`src/rtl/apb_master_mp_if.sv`:
```
// Command/response handshake and APB3 completer-side signals of apb_master_mp.
// prdata is flattened: slave i drives [i*DATA_W +: DATA_W].
interface apb_master_mp_if #(
  parameter int ADDR_W     = 8,
  parameter int DATA_W     = 32,
  parameter int NUM_SLAVES = 4
);
  logic                         cmd_valid;
  logic                         cmd_ready;
  logic                         cmd_wr;
  logic [ADDR_W-1:0]            cmd_addr;
  logic [DATA_W-1:0]            cmd_wdata;
  logic [DATA_W/8-1:0]          cmd_strb;

  logic                         rsp_valid;
  logic [DATA_W-1:0]            rsp_rdata;
  logic                         rsp_err;
  logic                         rsp_timeout;

  logic [NUM_SLAVES-1:0]        psel;
  logic                         penable;
  logic                         pwrite;
  logic [ADDR_W-1:0]            paddr;
  logic [DATA_W-1:0]            pwdata;
  logic [DATA_W/8-1:0]          pstrb;
  logic [NUM_SLAVES-1:0]        pready;
  logic [NUM_SLAVES*DATA_W-1:0] prdata;
  logic [NUM_SLAVES-1:0]        pslverr;

  modport master (
    input  cmd_valid, cmd_wr, cmd_addr, cmd_wdata, cmd_strb,
    input  pready, prdata, pslverr,
    output cmd_ready, rsp_valid, rsp_rdata, rsp_err, rsp_timeout,
    output psel, penable, pwrite, paddr, pwdata, pstrb
  );

  modport slave (
    output cmd_valid, cmd_wr, cmd_addr, cmd_wdata, cmd_strb,
    output pready, prdata, pslverr,
    input  cmd_ready, rsp_valid, rsp_rdata, rsp_err, rsp_timeout,
    input  psel, penable, pwrite, paddr, pwdata, pstrb
  );
endinterface

```
`src/rtl/apb_master_mp.sv`:
```
// APB3 requester: one accepted command -> SETUP + ACCESS on one of NUM_SLAVES completers; response pulse
// 2 cycles after accept with no wait states. cmd_ready is high only in IDLE, so commands are never queued.
module apb_master_mp #(
  parameter int ADDR_W     = 8,
  parameter int DATA_W     = 32,
  parameter int NUM_SLAVES = 4,
  parameter int TIMEOUT    = 16
) (
  input logic             clk,
  input logic             rst,
  apb_master_mp_if.master bus
);
  localparam int SEL_W  = $clog2(NUM_SLAVES);
  localparam int SEL_W1 = SEL_W + 1;
  localparam int STRB_W = DATA_W / 8;
  localparam int CNT_W  = (TIMEOUT > 1) ? $clog2(TIMEOUT) : 1;
  localparam logic [SEL_W:0]   NS_LIM   = SEL_W1'(NUM_SLAVES);
  localparam logic [CNT_W-1:0] CNT_LAST = CNT_W'((TIMEOUT > 0) ? TIMEOUT - 1 : 0);

  typedef enum logic [1:0] {IDLE, SETUP, ACCESS, DERR} state_t;

  state_t                state_q, state_nxt;
  logic [SEL_W-1:0]      sel_q, sel_nxt;
  logic [CNT_W-1:0]      cnt_q, cnt_nxt;
  logic [NUM_SLAVES-1:0] psel_q, psel_nxt;
  logic                  penable_q, penable_nxt;
  logic                  pwrite_q, pwrite_nxt;
  logic [ADDR_W-1:0]     paddr_q, paddr_nxt;
  logic [DATA_W-1:0]     pwdata_q, pwdata_nxt;
  logic [STRB_W-1:0]     pstrb_q, pstrb_nxt;
  logic                  rsp_valid_q, rsp_valid_nxt;
  logic [DATA_W-1:0]     rsp_rdata_q, rsp_rdata_nxt;
  logic                  rsp_err_q, rsp_err_nxt;
  logic                  rsp_timeout_q, rsp_timeout_nxt;

  logic [SEL_W-1:0]      cmd_idx;
  logic                  sel_rdy;
  logic                  sel_err;
  logic [DATA_W-1:0]     sel_rdata;

  assign cmd_idx   = bus.cmd_addr[ADDR_W-1 -: SEL_W];
  assign sel_rdy   = bus.pready[sel_q];
  assign sel_err   = bus.pslverr[sel_q];
  assign sel_rdata = bus.prdata[sel_q*DATA_W +: DATA_W];

  always_comb begin
    state_nxt       = state_q;
    sel_nxt         = sel_q;
    cnt_nxt         = cnt_q;
    psel_nxt        = psel_q;
    penable_nxt     = penable_q;
    pwrite_nxt      = pwrite_q;
    paddr_nxt       = paddr_q;
    pwdata_nxt      = pwdata_q;
    pstrb_nxt       = pstrb_q;
    rsp_valid_nxt   = 1'b0;
    rsp_rdata_nxt   = rsp_rdata_q;
    rsp_err_nxt     = rsp_err_q;
    rsp_timeout_nxt = rsp_timeout_q;

    case (state_q)
      IDLE: begin
        if (bus.cmd_valid) begin
          sel_nxt = cmd_idx;
          // Out-of-range selects never touch the bus; they answer from DERR.
          if ({1'b0, cmd_idx} < NS_LIM) begin
            state_nxt   = SETUP;
            psel_nxt    = NUM_SLAVES'(1) << cmd_idx;
            penable_nxt = 1'b0;
            paddr_nxt   = bus.cmd_addr;
            pwrite_nxt  = bus.cmd_wr;
            pwdata_nxt  = bus.cmd_wdata;
            pstrb_nxt   = bus.cmd_wr ? bus.cmd_strb : '0;
          end else begin
            state_nxt = DERR;
          end
        end
      end
      SETUP: begin
        state_nxt   = ACCESS;
        penable_nxt = 1'b1;
        cnt_nxt     = '0;
      end
      ACCESS: begin
        if (sel_rdy) begin
          state_nxt       = IDLE;
          psel_nxt        = '0;
          penable_nxt     = 1'b0;
          rsp_valid_nxt   = 1'b1;
          rsp_err_nxt     = sel_err;
          rsp_timeout_nxt = 1'b0;
          rsp_rdata_nxt   = (!pwrite_q && !sel_err) ? sel_rdata : '0;
        end else if ((TIMEOUT != 0) && (cnt_q == CNT_LAST)) begin
          state_nxt       = IDLE;
          psel_nxt        = '0;
          penable_nxt     = 1'b0;
          rsp_valid_nxt   = 1'b1;
          rsp_err_nxt     = 1'b1;
          rsp_timeout_nxt = 1'b1;
          rsp_rdata_nxt   = '0;
        end else begin
          cnt_nxt = cnt_q + CNT_W'(1);
        end
      end
      DERR: begin
        state_nxt       = IDLE;
        rsp_valid_nxt   = 1'b1;
        rsp_err_nxt     = 1'b1;
        rsp_timeout_nxt = 1'b0;
        rsp_rdata_nxt   = '0;
      end
      default: state_nxt = IDLE;
    endcase
  end

  always_ff @(posedge clk or negedge rst) begin
    if (!rst) begin
      state_q       <= IDLE;
      sel_q         <= '0;
      cnt_q         <= '0;
      psel_q        <= '0;
      penable_q     <= 1'b0;
      pwrite_q      <= 1'b0;
      paddr_q       <= '0;
      pwdata_q      <= '0;
      pstrb_q       <= '0;
      rsp_valid_q   <= 1'b0;
      rsp_rdata_q   <= '0;
      rsp_err_q     <= 1'b0;
      rsp_timeout_q <= 1'b0;
    end else begin
      state_q       <= state_nxt;
      sel_q         <= sel_nxt;
      cnt_q         <= cnt_nxt;
      psel_q        <= psel_nxt;
      penable_q     <= penable_nxt;
      pwrite_q      <= pwrite_nxt;
      paddr_q       <= paddr_nxt;
      pwdata_q      <= pwdata_nxt;
      pstrb_q       <= pstrb_nxt;
      rsp_valid_q   <= rsp_valid_nxt;
      rsp_rdata_q   <= rsp_rdata_nxt;
      rsp_err_q     <= rsp_err_nxt;
      rsp_timeout_q <= rsp_timeout_nxt;
    end
  end

  assign bus.cmd_ready   = (state_q == IDLE);
  assign bus.psel        = psel_q;
  assign bus.penable     = penable_q;
  assign bus.pwrite      = pwrite_q;
  assign bus.paddr       = paddr_q;
  assign bus.pwdata      = pwdata_q;
  assign bus.pstrb       = pstrb_q;
  assign bus.rsp_valid   = rsp_valid_q;
  assign bus.rsp_rdata   = rsp_rdata_q;
  assign bus.rsp_err     = rsp_err_q;
  assign bus.rsp_timeout = rsp_timeout_q;
endmodule

```
`src/flat_wrapper.sv`:
```
// flat-port wrapper written by rule: the top's interface ports become plain ports
module apb_master_mp_flat 
#(
  parameter int ADDR_W     = 8,
  parameter int DATA_W     = 32,
  parameter int NUM_SLAVES = 4,
  parameter int TIMEOUT    = 16
)
  (clk, rst, bus_cmd_valid, bus_cmd_wr, bus_cmd_addr, bus_cmd_wdata, bus_cmd_strb, bus_pready, bus_prdata, bus_pslverr, bus_cmd_ready, bus_rsp_valid, bus_rsp_rdata, bus_rsp_err, bus_rsp_timeout, bus_psel, bus_penable, bus_pwrite, bus_paddr, bus_pwdata, bus_pstrb);
  apb_master_mp_if #(.ADDR_W(ADDR_W), .DATA_W(DATA_W), .NUM_SLAVES(NUM_SLAVES)) bus_i ();
  input logic clk;
  input logic rst;
  input wire logic [$bits(bus_i.cmd_valid)-1:0] bus_cmd_valid;
  input wire logic [$bits(bus_i.cmd_wr)-1:0] bus_cmd_wr;
  input wire logic [$bits(bus_i.cmd_addr)-1:0] bus_cmd_addr;
  input wire logic [$bits(bus_i.cmd_wdata)-1:0] bus_cmd_wdata;
  input wire logic [$bits(bus_i.cmd_strb)-1:0] bus_cmd_strb;
  input wire logic [$bits(bus_i.pready)-1:0] bus_pready;
  input wire logic [$bits(bus_i.prdata)-1:0] bus_prdata;
  input wire logic [$bits(bus_i.pslverr)-1:0] bus_pslverr;
  output wire logic [$bits(bus_i.cmd_ready)-1:0] bus_cmd_ready;
  output wire logic [$bits(bus_i.rsp_valid)-1:0] bus_rsp_valid;
  output wire logic [$bits(bus_i.rsp_rdata)-1:0] bus_rsp_rdata;
  output wire logic [$bits(bus_i.rsp_err)-1:0] bus_rsp_err;
  output wire logic [$bits(bus_i.rsp_timeout)-1:0] bus_rsp_timeout;
  output wire logic [$bits(bus_i.psel)-1:0] bus_psel;
  output wire logic [$bits(bus_i.penable)-1:0] bus_penable;
  output wire logic [$bits(bus_i.pwrite)-1:0] bus_pwrite;
  output wire logic [$bits(bus_i.paddr)-1:0] bus_paddr;
  output wire logic [$bits(bus_i.pwdata)-1:0] bus_pwdata;
  output wire logic [$bits(bus_i.pstrb)-1:0] bus_pstrb;
  assign bus_i.cmd_valid = bus_cmd_valid;
  assign bus_i.cmd_wr = bus_cmd_wr;
  assign bus_i.cmd_addr = bus_cmd_addr;
  assign bus_i.cmd_wdata = bus_cmd_wdata;
  assign bus_i.cmd_strb = bus_cmd_strb;
  assign bus_i.pready = bus_pready;
  assign bus_i.prdata = bus_prdata;
  assign bus_i.pslverr = bus_pslverr;
  assign bus_cmd_ready = bus_i.cmd_ready;
  assign bus_rsp_valid = bus_i.rsp_valid;
  assign bus_rsp_rdata = bus_i.rsp_rdata;
  assign bus_rsp_err = bus_i.rsp_err;
  assign bus_rsp_timeout = bus_i.rsp_timeout;
  assign bus_psel = bus_i.psel;
  assign bus_penable = bus_i.penable;
  assign bus_pwrite = bus_i.pwrite;
  assign bus_paddr = bus_i.paddr;
  assign bus_pwdata = bus_i.pwdata;
  assign bus_pstrb = bus_i.pstrb;
  apb_master_mp #(.ADDR_W(ADDR_W), .DATA_W(DATA_W), .NUM_SLAVES(NUM_SLAVES), .TIMEOUT(TIMEOUT)) u_core (.clk(clk), .rst(rst), .bus(bus_i));
endmodule
```
`config.mk`:
```
export PLATFORM = ihp-sg13g2
export DESIGN_NAME = apb_master_mp_flat
export DESIGN_NICKNAME = d
export VERILOG_FILES = /design/src/rtl/apb_master_mp_if.sv /design/src/rtl/apb_master_mp.sv /design/src/flat_wrapper.sv
export SDC_FILE = /design/constraint.sdc
export NUM_CORES = 1
export LEC_CHECK = 0
export ABC_AREA = 1
export BUFFER_PORTS_ARGS = -buffer_cell sg13g2_buf_4
export CAP_MARGIN = 10
export CORE_ASPECT_RATIO = 1.2
export CORE_MARGIN = 17
export CORE_UTILIZATION = 35
export CTS_CLUSTER_SIZE = 5
export DETAILED_ROUTE_END_ITERATION = 12
export HOLD_SLACK_MARGIN = 0.08
export PLACE_DENSITY = 0.74
export SYNTH_ARGS = -nofsm -noshare
export SYNTH_HDL_FRONTEND = slang
export SYNTH_SLANG_ARGS = --single-unit
```
`constraint.sdc`:
```
create_clock -name clk -period 1.2 [get_ports clk]
set_input_delay 0.18 -clock clk [delete_from_list [all_inputs] [get_ports clk]]
set_output_delay 0.18 -clock clk [all_outputs]
set_load 0.02 [all_outputs]
```
==> summary.md <==
| Metric | Value |
|---|---|
| Status | `complete, but fails checks` |
| Failing checks | `fanout limit` |
| Max IR drop VDD | `0.0207 V` |
| Worst Slack Setup Final | `0.112 ns` |
| Vias | `5237` |
| P per Cell Area | `1110 nW/um^2` |
| Simple-gate share of the synthesized area | `33.7%` |
| Syn avg cell area | `15.9 sq um` |
| Synthesis warning total | `1` |
| Initial Util | `36.0%` |
| Max_cap viols | `0` |
| Clock Latency Late Sink | `0.30 ns` |
| Reg2Reg Capture Point | `u_core.bus.rsp_rdata[8]` |
| Die Span Y | `212 um` |
| Critical path capture point type | `flip-flop` |
| Mux share of post-synthesis cell area | `7.42%` |
| Count of pins over their slew limit | `0` |
| # fillers | `1356` |
| Vias per inst | `5.39` |
| Largest net degree at the start of global routing | `17` |
| Post-detail-place hpwl | `22.5 mm` |
| Highest-count cells in the layout ignoring fill and taps | `buf_4, nand2_1, nand2b_1` |
| Synth cell types | `20` |
| Crit path time final | `1.09 ns` |
| Syn Inst Count | `585` |
| # clock sinks | `91` |
| Clk slew on worst S/H paths | `0.03 ns` |
| Share of cells above drive strength 1 | `37.9%` |
| TritonCTS buffer count | `17` |
| # IOs | `270` |
| Crit Path Max Fanout | `8` |
| Diodes inserted | `0` |
| Placed inst area | `13600 sq um` |
| Final count of negative-setup-slack endpoints | `0` |
| First-pass GRT wire length | `41.7 mm` |
| Cell count of the worst reg-to-reg path | `9` |
| CP Class | `flip-flop to flip-flop` |
| FF+latch count, synth | `91` |
| Worst-Margin Slew | `0.254 ns` |
| Area of the multi-input gates | `4220 sq um` |
| Most common cell after layout, fill and taps aside | `buf_4` |
| Final period utilization | `90.7%` |
| Hold path endpoint | `u_core.bus.pwrite` |
| RSZ-0062 raised after global routing | `false` |
| IO buf count | `269` |
| Startpoint types | `flip-flop` |
| Synth Net Count | `769` |
| # DRC | `0` |
| CTS tree | `built` |
| Req. time, crit path | `1.37 ns` |
| TNS Setup | `0 ns` |
| Die area | `38800 sq um` |
| Vias in the first global route | `5496` |
| Pleak | `0.816 uW` |
| Initial antenna violation count | `0` |
| Complex-gate fraction of the synthesized area | `4.30%` |
| Root Buffer | `buf_8` |
| Drt initial violations | `279` |
| Final #Nets | `1153` |
| Area grow syn2layout | `62.9%` |
| Worst r2r src | `u_core.cnt_q[0]` |
| Pwr Total | `16900 uW` |
| WL per Instance | `29.5 um` |
| Die X | `183 um` |
| Max-fanout violation count | `1` |
| CP arrival | `1.26 ns` |
| Fin. Hold Viols | `0` |
| Hold path cells | `3` |
| RePlAce Congestion | `0.607` |
| DP Worst Slack | `0.0611 ns` |
| Slew Limit Headroom | `89.9%` |
| GRT Total Usage | `9.77%` |
| Seq/Total Area, Yosys | `48.0%` |
| FP Rows | `46` |
| Syn Std Cell Area | `9290 sq um` |
| Buffer depth of the longest clock path | `2` |
| Final Util | `58.7%` |
| Htree depth | `4` |
| Worst hold path type | `input pin to flip-flop` |
| Antenna Nets Post-Route | `0` |
| N_taps | `0` |
| DRT Pass-1 Iters | `4` |
| Largest family of logic cells by synthesized area | `simple AND/OR/NAND/NOR gates` |
| Worst-case clock skew | `0.0112 ns` |
| Placeable Area | `25800 sq um` |
| XOR/XNOR Fraction of Synth Area | `0%` |
| Final non-filler cell area | `15100 sq um` |
| Sequential cell area | `4460 sq um` |
| Top achievable clock speed | `919 MHz` |
| Routed Wire Length | `28.6 mm` |
| Worst hold start | `bus_cmd_wr` |
| GR Overflow Total | `0` |
| R2R Setup Slk | `0.11 ns` |
-- final cells by class --
class,instances,area share (%)
repair buffers,404,36.7
flip-flops and latches,91,29.5
multi-input cells,436,27.9
clock buffers,17,4.95
inverters,19,0.791
clock inverters,5,0.180
-- where the power goes --
group / internal [uW] / switching [uW]
registers: 6090 / 660
clock network: 2010 / 949
logic: 3600 / 3560
-- cell usage after synthesis --
cell / instances / area, sq um
buf_4: 1 / 14.5
a21oi_1: 38 / 345
nor2_2: 1 / 10.9
nor2b_1: 1 / 9.07
nand2b_1: 96 / 871
dfrbpq_1: 91 / 4460
buf_8: 2 / 47.2
buf_1: 20 / 145
mux2_1: 38 / 689
nand2_2: 32 / 348
buf_16: 4 / 181
inv_1: 16 / 87.1
nand3_1: 45 / 408
nor2_1: 36 / 261
o21ai_1: 6 / 54.4
nand2_1: 107 / 777
buf_2: 12 / 109
inv_4: 3 / 32.7
nand3b_1: 32 / 406
nor3_1: 4 / 36.3
-- cells by family after synthesis --
family	count (synthesis)
AND/OR/NAND/NOR	354
buffers and inverters	58
flip-flops	91
multiplexers	38
AO/OA/AOI/OAI	44
-- flip-flops by register name, indices dropped and copies added, names as in the netlist --
name and cells:
u_core.bus.pwdata 32, u_core.bus.rsp_rdata 32, u_core.bus.paddr 7, u_core.bus.psel 4, u_core.bus.pstrb 4, u_core.cnt_q 4
u_core.state_q 2, u_core.bus.penable 1, u_core.bus.pwrite 1, u_core.bus.rsp_err 1, u_core.bus.rsp_timeout 1, u_core.bus.rsp_valid 1
u_core.sel_q 1
-- per-stage QoR --
step           hold slack (ns)  instances
6_report                 0.132        972
5_1_grt                  0.106        972
4_1_cts                  0.106        968
3_5_place_dp             0.281        903
3_3_place_gp             0.279        903
2_1_floorplan            0.274        585
-- worst max-delay path by stage --
| stage | startpoint | end | slack, ns | cells past startpoint |
|---|---|---|---|---|
| final | u_core.cnt_q[0] | u_core.bus.rsp_rdata[8] | 0.11 | 9 |
| after floorplan | u_core.bus.paddr[6] | u_core.bus.rsp_timeout | 0.12 | 11 |
| after global placement | u_core.bus.paddr[6] | u_core.bus.rsp_rdata[22] | 0.09 | 8 |
| after CTS | u_core.sel_q[1] | bus_paddr[7] | 0.001 | 2 |
| after detailed placement | u_core.bus.paddr[6] | u_core.bus.rsp_rdata[22] | 0.06 | 8 |
| after global routing | u_core.bus.paddr[6] | u_core.bus.rsp_rdata[5] | 0.008 | 8 |
-- timing repair --
item,in CTS,in global routing
hold buffers,43,1
setup buffers,0,3
setup endpoints to repair,0,39
endpoints found under the hold margin,43,1
resized for setup,0,11
-- layer usage --
layer | wire length, um | global-route usage (%)
Metal5 | 0 | 0
Metal3 | 11500 | 13.7
Metal2 | 16400 | 26.6
Metal4 | 760 | 0.288
-- worst max-delay path: stages (launching register included) --
cell	delay [ns]
dfrbpq_1	0.23
nand3_1	0.14
nand2_1	0.07
nand2_1	0.10
nand2_2	0.06
nand2_2	0.09
buf_8	0.12
buf_8	0.09
nand2_2	0.03
nand2_1	0.05
(Power assumes the default switching activity.)
